`config.mk`:
```
export PLATFORM = ihp-sg13g2
export DESIGN_NAME = xosera_bus_arbiter_flat
export DESIGN_NICKNAME = d
export VERILOG_FILES = /design/src/rtl/xosera_bus_arbiter_if.sv /design/src/rtl/xosera_bus_arbiter.sv /design/src/flat_wrapper.sv
export SDC_FILE = /design/constraint.sdc
export NUM_CORES = 1
export LEC_CHECK = 0
export BUFFER_PORTS_ARGS = -buffer_cell sg13g2_buf_2
export CORE_AREA = 18 18 132 135
export CTS_CLUSTER_SIZE = 7
export DETAILED_ROUTE_END_ITERATION = 8
export DIE_AREA = 0 0 150 153
export GPL_ROUTABILITY_DRIVEN = 0
export HOLD_SLACK_MARGIN = 0.03
export PLACE_DENSITY = 0.48
export SKIP_CTS_REPAIR_TIMING = 1
export SLEW_MARGIN = 20
export SYNTH_ARGS = -nofsm -noshare
export SYNTH_HDL_FRONTEND = slang
export SYNTH_SLANG_ARGS = --single-unit
export TNS_END_PERCENT = 50
```
`constraint.sdc`:
```
create_clock -name clk -period 1.4 [get_ports clk]
set_input_delay 0.28 -clock clk [delete_from_list [all_inputs] [get_ports clk]]
set_output_delay 0.28 -clock clk [all_outputs]
set_load 0.02 [all_outputs]
```
`src/rtl/xosera_bus_arbiter_if.sv`:
```
// Requester-side bundle for the xosera host bus arbiter: two ports packed side by side.
// No latency of its own; pure wiring between requesters and the arbiter.
// Backpressure: each req bit is held until the matching ack bit pulses.
interface xosera_bus_arbiter_if;
  logic [1:0]  req_i;      // per-port request, held until ack
  logic [1:0]  wr_i;       // per-port 1=write, 0=read
  logic [7:0]  reg_num_i;  // {port1[3:0], port0[3:0]}
  logic [1:0]  bytesel_i;  // per-port 0=even byte, 1=odd byte
  logic [15:0] wdata_i;    // {port1[7:0], port0[7:0]}
  logic [1:0]  ack_o;      // one-cycle completion pulse per port
  logic [15:0] rdata_o;    // {port1, port0} read data
  logic [1:0]  grant_o;    // one-hot owner of in-flight access

  modport master (
    output req_i, wr_i, reg_num_i, bytesel_i, wdata_i,
    input  ack_o, rdata_o, grant_o
  );

  modport slave (
    input  req_i, wr_i, reg_num_i, bytesel_i, wdata_i,
    output ack_o, rdata_o, grant_o
  );
endinterface

```
`src/rtl/xosera_bus_arbiter.sv`:
```
// Two-port arbiter sequencing byte accesses onto the xosera_main host bus, with even/odd word lock.
// Latency: req seen in IDLE -> ack CS_CYCLES+RD_LATENCY+2 cycles later; one access per CS_CYCLES+RD_LATENCY+3.
// Backpressure: a losing or locked-out port keeps req high and simply gets no ack until it is served.
// Optional macro XOSERA_ARB_TIMEOUT_EN: drops a word lock after LOCK_TIMEOUT idle cycles without owner request.
module xosera_bus_arbiter #(
  parameter int CS_CYCLES    = 2,
  parameter int RD_LATENCY   = 2,
  parameter int LOCK_TIMEOUT = 255
) (
  input  logic                       clk,
  input  logic                       reset_n_i,
  xosera_bus_arbiter_if.slave        host,
  output logic                       bus_cs_n_o,
  output logic                       bus_rd_nwr_o,
  output logic [3:0]                 bus_reg_num_o,
  output logic                       bus_bytesel_o,
  output logic [7:0]                 bus_data_o,
  input  logic [7:0]                 bus_data_i
);

  typedef enum logic [2:0] {S_IDLE, S_SETUP, S_STROBE, S_RECOVER, S_ACK} state_t;

  localparam int PMAX = (CS_CYCLES > RD_LATENCY) ? CS_CYCLES : RD_LATENCY;
  localparam int PW   = (PMAX > 1) ? $clog2(PMAX) : 1;

  state_t        state_q, state_d;
  logic [PW-1:0] phase_q, phase_d;
  logic          win_q, last_q, lock_q, owner_q;
  logic          rd_nwr_q, bsel_q;
  logic [3:0]    reg_q;
  logic [7:0]    data_q;
  logic [15:0]   rdata_q;
  logic [1:0]    elig;
  logic          win_d, start, capture, done;

  // Eligibility (only the owner while a word is open) and round-robin winner pick
  always_comb begin
    elig = host.req_i;
    if (lock_q) elig = owner_q ? (host.req_i & 2'b10) : (host.req_i & 2'b01);
    if (elig == 2'b11) win_d = ~last_q;
    else               win_d = elig[1];
  end

  // Access sequencer: next state, phase countdown and one-shot strobes
  always_comb begin
    state_d = state_q;
    phase_d = phase_q;
    start   = 1'b0;
    capture = 1'b0;
    done    = 1'b0;
    unique case (state_q)
      S_IDLE: begin
        if (|elig) begin
          start   = 1'b1;
          state_d = S_SETUP;
        end
      end
      S_SETUP: begin
        state_d = S_STROBE;
        phase_d = PW'(CS_CYCLES - 1);
      end
      S_STROBE: begin
        if (phase_q == '0) begin
          state_d = S_RECOVER;
          phase_d = PW'(RD_LATENCY - 1);
        end else begin
          phase_d = phase_q - PW'(1);
        end
      end
      S_RECOVER: begin
        if (phase_q == '0) begin
          capture = rd_nwr_q;
          state_d = S_ACK;
        end else begin
          phase_d = phase_q - PW'(1);
        end
      end
      S_ACK: begin
        done    = 1'b1;
        state_d = S_IDLE;
      end
      default: state_d = S_IDLE;
    endcase
  end

  // State register; async reset drops cs_n straight away since cs_n decodes the state
  always_ff @(posedge clk or negedge reset_n_i) begin
    if (!reset_n_i) begin
      state_q <= S_IDLE;
      phase_q <= '0;
    end else begin
      state_q <= state_d;
      phase_q <= phase_d;
    end
  end

  // Latch the winner's fields; they stay stable on the bus until the next access
  always_ff @(posedge clk or negedge reset_n_i) begin
    if (!reset_n_i) begin
      win_q    <= 1'b0;
      last_q   <= 1'b1;
      rd_nwr_q <= 1'b1;
      reg_q    <= '0;
      bsel_q   <= 1'b0;
      data_q   <= '0;
    end else if (start) begin
      win_q    <= win_d;
      last_q   <= win_d;
      rd_nwr_q <= ~host.wr_i[win_d];
      reg_q    <= win_d ? host.reg_num_i[7:4] : host.reg_num_i[3:0];
      bsel_q   <= host.bytesel_i[win_d];
      data_q   <= win_d ? host.wdata_i[15:8] : host.wdata_i[7:0];
    end
  end

  // Read data capture on the last recover cycle into the winner's byte lane
  always_ff @(posedge clk or negedge reset_n_i) begin
    if (!reset_n_i) begin
      rdata_q <= '0;
    end else if (capture) begin
      if (win_q) rdata_q[15:8] <= bus_data_i;
      else       rdata_q[7:0]  <= bus_data_i;
    end
  end

`ifdef XOSERA_ARB_TIMEOUT_EN
  localparam int TW = (LOCK_TIMEOUT > 1) ? $clog2(LOCK_TIMEOUT + 1) : 1;
  logic [TW-1:0] idle_cnt_q;
  logic          owner_req;
  assign owner_req = host.req_i[owner_q];

  // Word lock: even byte opens it, owner's odd byte closes it, stale locks expire in IDLE
  always_ff @(posedge clk or negedge reset_n_i) begin
    if (!reset_n_i) begin
      lock_q     <= 1'b0;
      owner_q    <= 1'b0;
      idle_cnt_q <= '0;
    end else begin
      if (done) begin
        if (!bsel_q) begin
          lock_q  <= 1'b1;
          owner_q <= win_q;
        end else if (lock_q && owner_q == win_q) begin
          lock_q <= 1'b0;
        end
      end
      if (!lock_q || (start && win_d == owner_q)) begin
        idle_cnt_q <= '0;
      end else if (state_q == S_IDLE && !owner_req) begin
        if (idle_cnt_q == TW'(LOCK_TIMEOUT - 1)) begin
          lock_q     <= 1'b0;
          idle_cnt_q <= '0;
        end else begin
          idle_cnt_q <= idle_cnt_q + TW'(1);
        end
      end
    end
  end
`else
  // Timeout disabled: the parameter is kept only for a uniform interface
  logic unused_timeout;
  assign unused_timeout = (LOCK_TIMEOUT != 0);

  // Word lock: even byte opens it, owner's odd byte closes it
  always_ff @(posedge clk or negedge reset_n_i) begin
    if (!reset_n_i) begin
      lock_q  <= 1'b0;
      owner_q <= 1'b0;
    end else if (done) begin
      if (!bsel_q) begin
        lock_q  <= 1'b1;
        owner_q <= win_q;
      end else if (lock_q && owner_q == win_q) begin
        lock_q <= 1'b0;
      end
    end
  end
`endif

  assign bus_cs_n_o    = (state_q != S_STROBE);
  assign bus_rd_nwr_o  = rd_nwr_q;
  assign bus_reg_num_o = reg_q;
  assign bus_bytesel_o = bsel_q;
  assign bus_data_o    = data_q;

  assign host.ack_o    = (state_q == S_ACK) ? (win_q ? 2'b10 : 2'b01) : 2'b00;
  assign host.grant_o  = (state_q == S_IDLE) ? 2'b00 : (win_q ? 2'b10 : 2'b01);
  assign host.rdata_o  = rdata_q;

endmodule

```
`src/flat_wrapper.sv`:
```
// flat-port wrapper written by rule: the top's interface ports become plain ports
module xosera_bus_arbiter_flat 
#(
  parameter int CS_CYCLES    = 2,
  parameter int RD_LATENCY   = 2,
  parameter int LOCK_TIMEOUT = 255
)
  (clk, reset_n_i, bus_cs_n_o, bus_rd_nwr_o, bus_reg_num_o, bus_bytesel_o, bus_data_o, bus_data_i, host_req_i, host_wr_i, host_reg_num_i, host_bytesel_i, host_wdata_i, host_ack_o, host_rdata_o, host_grant_o);
  xosera_bus_arbiter_if host_i ();
  input  logic clk;
  input  logic reset_n_i;
  output logic bus_cs_n_o;
  output logic bus_rd_nwr_o;
  output logic [3:0] bus_reg_num_o;
  output logic bus_bytesel_o;
  output logic [7:0] bus_data_o;
  input  logic [7:0] bus_data_i;
  input wire logic [$bits(host_i.req_i)-1:0] host_req_i;
  input wire logic [$bits(host_i.wr_i)-1:0] host_wr_i;
  input wire logic [$bits(host_i.reg_num_i)-1:0] host_reg_num_i;
  input wire logic [$bits(host_i.bytesel_i)-1:0] host_bytesel_i;
  input wire logic [$bits(host_i.wdata_i)-1:0] host_wdata_i;
  output wire logic [$bits(host_i.ack_o)-1:0] host_ack_o;
  output wire logic [$bits(host_i.rdata_o)-1:0] host_rdata_o;
  output wire logic [$bits(host_i.grant_o)-1:0] host_grant_o;
  assign host_i.req_i = host_req_i;
  assign host_i.wr_i = host_wr_i;
  assign host_i.reg_num_i = host_reg_num_i;
  assign host_i.bytesel_i = host_bytesel_i;
  assign host_i.wdata_i = host_wdata_i;
  assign host_ack_o = host_i.ack_o;
  assign host_rdata_o = host_i.rdata_o;
  assign host_grant_o = host_i.grant_o;
  xosera_bus_arbiter #(.CS_CYCLES(CS_CYCLES), .RD_LATENCY(RD_LATENCY), .LOCK_TIMEOUT(LOCK_TIMEOUT)) u_core (.clk(clk), .reset_n_i(reset_n_i), .host(host_i), .bus_cs_n_o(bus_cs_n_o), .bus_rd_nwr_o(bus_rd_nwr_o), .bus_reg_num_o(bus_reg_num_o), .bus_bytesel_o(bus_bytesel_o), .bus_data_o(bus_data_o), .bus_data_i(bus_data_i));
endmodule
```
==> results <==
- The number of failing hold endpoints at the final stage was 0.
- The largest net degree at the start of global routing is 9.
- In this run the critical register-to-register path is launched from u_core.lock_q.
- The repair_antennas step left the layout with diodes totalling 0.
- Compared with the post-synthesis result, the final layout area differs by 28.60%.
- The via-per-instance ratio is 5.319.
- Across every metal layer, demand over resource in global routing totals 0.03940.
- sg13g2_mux2_1 is the most common cell in the netlist.
- For the pin with the worst max-slew slack, the measured transition is 0.2618 ns.
- The pre-antenna-repair detailed-routing pass consisted of 3 iterations.
- The category of the critical setup timing path is reg -> reg.
- Power spread over the standard cell area amounts to 1093 mW/mm^2.
- The count of antenna-violating nets left after detailed routing is 0.
- In this design, the largest share of critical-path delay is due to buffers and inverters.
- The slowest stage cell on the critical path is sg13g2_dfrbpq_1.
- After detailed routing, the total wire length is 6443 microns.
- TritonCTS built the clock tree.
- The static leakage is 576.5 nW.
- STA classifies the critical path startpoint as a register.
- The first global-routing pass estimated 9561 microns of wire.
- The number of buffers inserted during clock tree synthesis is 9.
- Data on the critical path is required at its endpoint by 1.51 ns.
- The via total after detailed routing is 1,202.
- For hold timing, the worst endpoint is u_core.host.rdata_o[5].
- The share of synthesized area occupied by flip-flops and latches is 0.5903.
- The overall die area is 0.02295 sq mm.
- Timing would allow up to 0.8435 GHz.
- The complex-gate fraction of the synthesized area is 0.02071.
- The worst setup skew after layout is 0.004083 ns.
- The flow inserted 0 tap cells.
- Across the VDD grid, the largest voltage drop is 7.626 mV.
- The starting density of the core is 0.2444.
- In the detailed route, the total length drawn on Metal4 is 0 microns.
- The post-route DRC violation count is 0.
- The synthesized area divided by synthesized cell count is 24.07 sq um.
- Measured against the total synthesized area, the mux share comes to 0.2739.
- The headroom to the max-slew limit is 0.8956.
- During I/O placement, the number of pins put on the boundary was 75.
- Of the available clock period, the critical path in the final layout requires 0.8468.
- The count of buffer and inverter cells on the critical path is 2.
- Setup violations remaining at the end of the flow were counted as 0.
- Clock-pin slew was measured on the worst setup and hold paths at 0.04 ns.
- The total routed wire length on the Metal2 layer is 3089 microns.
- Once layout is complete, the cells apart from fillers number 226.
- The count of buffers added on input and output ports is 74.
- The cell at the root of the clock tree is sg13g2_buf_4.
- The area share of the leading cell type in the synthesized netlist is 0.5903.
- The worst register-to-register path has a setup slack of 0.21 ns.
- The source-to-sink clock delay at the later pin of the worst-skew pair is 0.22 ns.
- The detailed router's first-iteration violation count is 35.
- The aggregate global routing overflow is 0.
- Measured on the finished design, the core utilization comes to 0.3143.
- The number of max-slew violations in the final report is 0.
- The worst register-to-register path has a depth of 6.
- The post-synth net total is 171.
- The wire-length estimate of the detail-placed layout is 5253 microns.
- The depth of the worst hold-timing path is 2.
- The fraction of synthesized cell area in xor and xnor cells is 0.004603.
- The cell area after synthesis is 0.003153 sq mm.
- The cell taking the most area after synthesis is sg13g2_dfrbpq_1.
- The stage delay of the slowest cell on the critical path is 0.24 ns.
- The floorplan row count is 30.
- The worst reg2reg path endpoint is u_core.bus_data_o[3].
- The number of warnings issued by yosys is 1.
- The number of global-route vias before repair came to 1,417.
- The run finished with clean final reports.
- The number of max-fanout violations in the final report came to 0.
- The maximum count of clock buffers along a single path is 2.
- The worst hold path begins at bus_data_i[5].
- In the final layout, the share of cells above drive strength 1 is 0.4381.
- The number of levels the H-tree was split into is 3.
- The most used flip-flop cell after synthesis is sg13g2_dfrbpq_1.
- The die is 150 microns wide.
- Dividing the detail-routed wire length by the instance count gives 28.51 microns.
- The synthesized netlist cell count is 131.
- The distinct cell type count of the synthesized netlist is 25.
- In the final design database the tool counted 266 nets.
- The type of the worst min-delay path is in -> reg.
- The basic-gate share of the synthesized area counting and, or, nand and nor cells is 0.08055.
- The routed design uses 3354 microns of Metal3 wire.
- Setup repair after global routing left no endpoint under its margin.
- The worst setup path is captured at a register.
- The clock period minus final worst setup slack is 1.186 ns.
- After synthesis, the largest family of logic cells by area is multiplexers.
- By area the synthesized netlist is led by sg13g2_dfrbpq_1 59%, sg13g2_mux2_1 24%, sg13g2_mux2_2 3.8%, sg13g2_nor2_1 1.6%, sg13g2_nand2b_1 1.4%.
- In the final timing run, aggregate negative setup slack is 0 ns.
- The critical path goes through nor2_1 -> a221oi_1 -> buf_4 -> buf_8 -> mux2_1 -> mux2_1.
- The post-route total power is 4.433 mW.
- The highest routing layer actually used is Metal3.
- Across the run, the number of max-cap violations was 0.
- By count the netlist is led by 41 x sg13g2_mux2_1, 38 x sg13g2_dfrbpq_1, 7 x sg13g2_nor2_1.
- The clock drives 38 sinks.
- After detailed placement, the design holds a cell count of 215.
- In this run, synthesis produced a sequential element count of 38.
- The arrival time at the worst endpoint is 1.29 ns.
- The maximum net fanout on the critical path is 8.
- The number of antenna violations at the first check in global routing is 0.
- In this design, the critical path's most frequently occurring cell is sg13g2_mux2_1.
- The y dimension of the die is 153 microns.
- Before CTS, the worst setup slack after placement is 0.1509 ns.
- The minimum setup slack in the final design is 0.2144 ns.
- The core region is 0.01290 sq mm.
-- stage by stage --
stage	area, sq um	hold slack, ns
after floorplan	3153	0.3065
after global placement	3914	0.3076
after detailed placement	3914	0.3096
after CTS	4055	0.2403
after global routing	4055	0.2243
final	4055	0.2550
-- sequential cells by signal, indices dropped and copies added, names as in the netlist --
| register | flops |
|---|---|
| u_core.host.rdata_o | 16 |
| u_core.bus_data_o | 8 |
| u_core.bus_reg_num_o | 4 |
| u_core.state_q | 3 |
| u_core.bus_bytesel_o | 1 |
| u_core.bus_rd_nwr_o | 1 |
| u_core.last_q | 1 |
| u_core.lock_q | 1 |
| u_core.owner_q | 1 |
| u_core.phase_q | 1 |
| u_core.win_q | 1 |
-- cell usage in the layout (no fill, tap or decap), drive strengths merged --
master  count
dfrbpq     38
nand3b      1
nor2        8
o21ai       3
nand2b      5
inv         9
nand3       1
nor3        2
xor2        1
a21oi       2
a221oi      1
and2        1
and3        1
mux2       47
or3         1
nand2       3
nor4        1
nor2b       3
buf        98
-- worst max-delay path by stage --
| stage | start | endpoint | slack (ns) | cells after the start |
|---|---|---|---|---|
| 6_report | u_core.lock_q | u_core.bus_data_o[3] | 0.21 | 6 |
| 5_1_grt | u_core.state_q[1] | u_core.bus_reg_num_o[3] | 0.1 | 5 |
| 4_1_cts | u_core.state_q[1] | u_core.bus_reg_num_o[3] | 0.20 | 5 |
| 3_5_place_dp | host_req_i[0] | u_core.bus_data_o[2] | 0.15 | 6 |
| 3_3_place_gp | host_req_i[0] | u_core.bus_data_o[3] | 0.18 | 6 |
| 2_1_floorplan | host_req_i[0] | u_core.bus_data_o[0] | 0.23 | 5 |
-- power breakdown --
group          total (mW)  internal [mW]  switching (mW)
clock               0.483          0.240           0.243
sequential           2.41           2.20           0.210
combinational        1.54          0.831           0.712
total                4.43           3.27            1.16
-- area by class of cell --
class                   count  area, sq um
fillers                   846         8845
repair buffers             89        814.7
clock inverters             2        10.89
clock buffers               9        130.6
inverters                   7        39.92
multi-input cells          81         1198
flip-flops and latches     38         1862
-- layer usage --
metal,up-vias,GRT usage
Metal1,673,-
Metal4,0,0
Metal5,-,0
Metal3,0,0.07402
Metal2,529,0.08400
-- logic make-up after synthesis --
group / after synthesis
DFF: 38
xor gates and xnor gates: 1
muxes: 47
and+or+nand+nor: 27
buffers and inverters: 12
AOI/OAI and AO/OA: 6
Note: power is estimated with default switching activity, not from simulation.
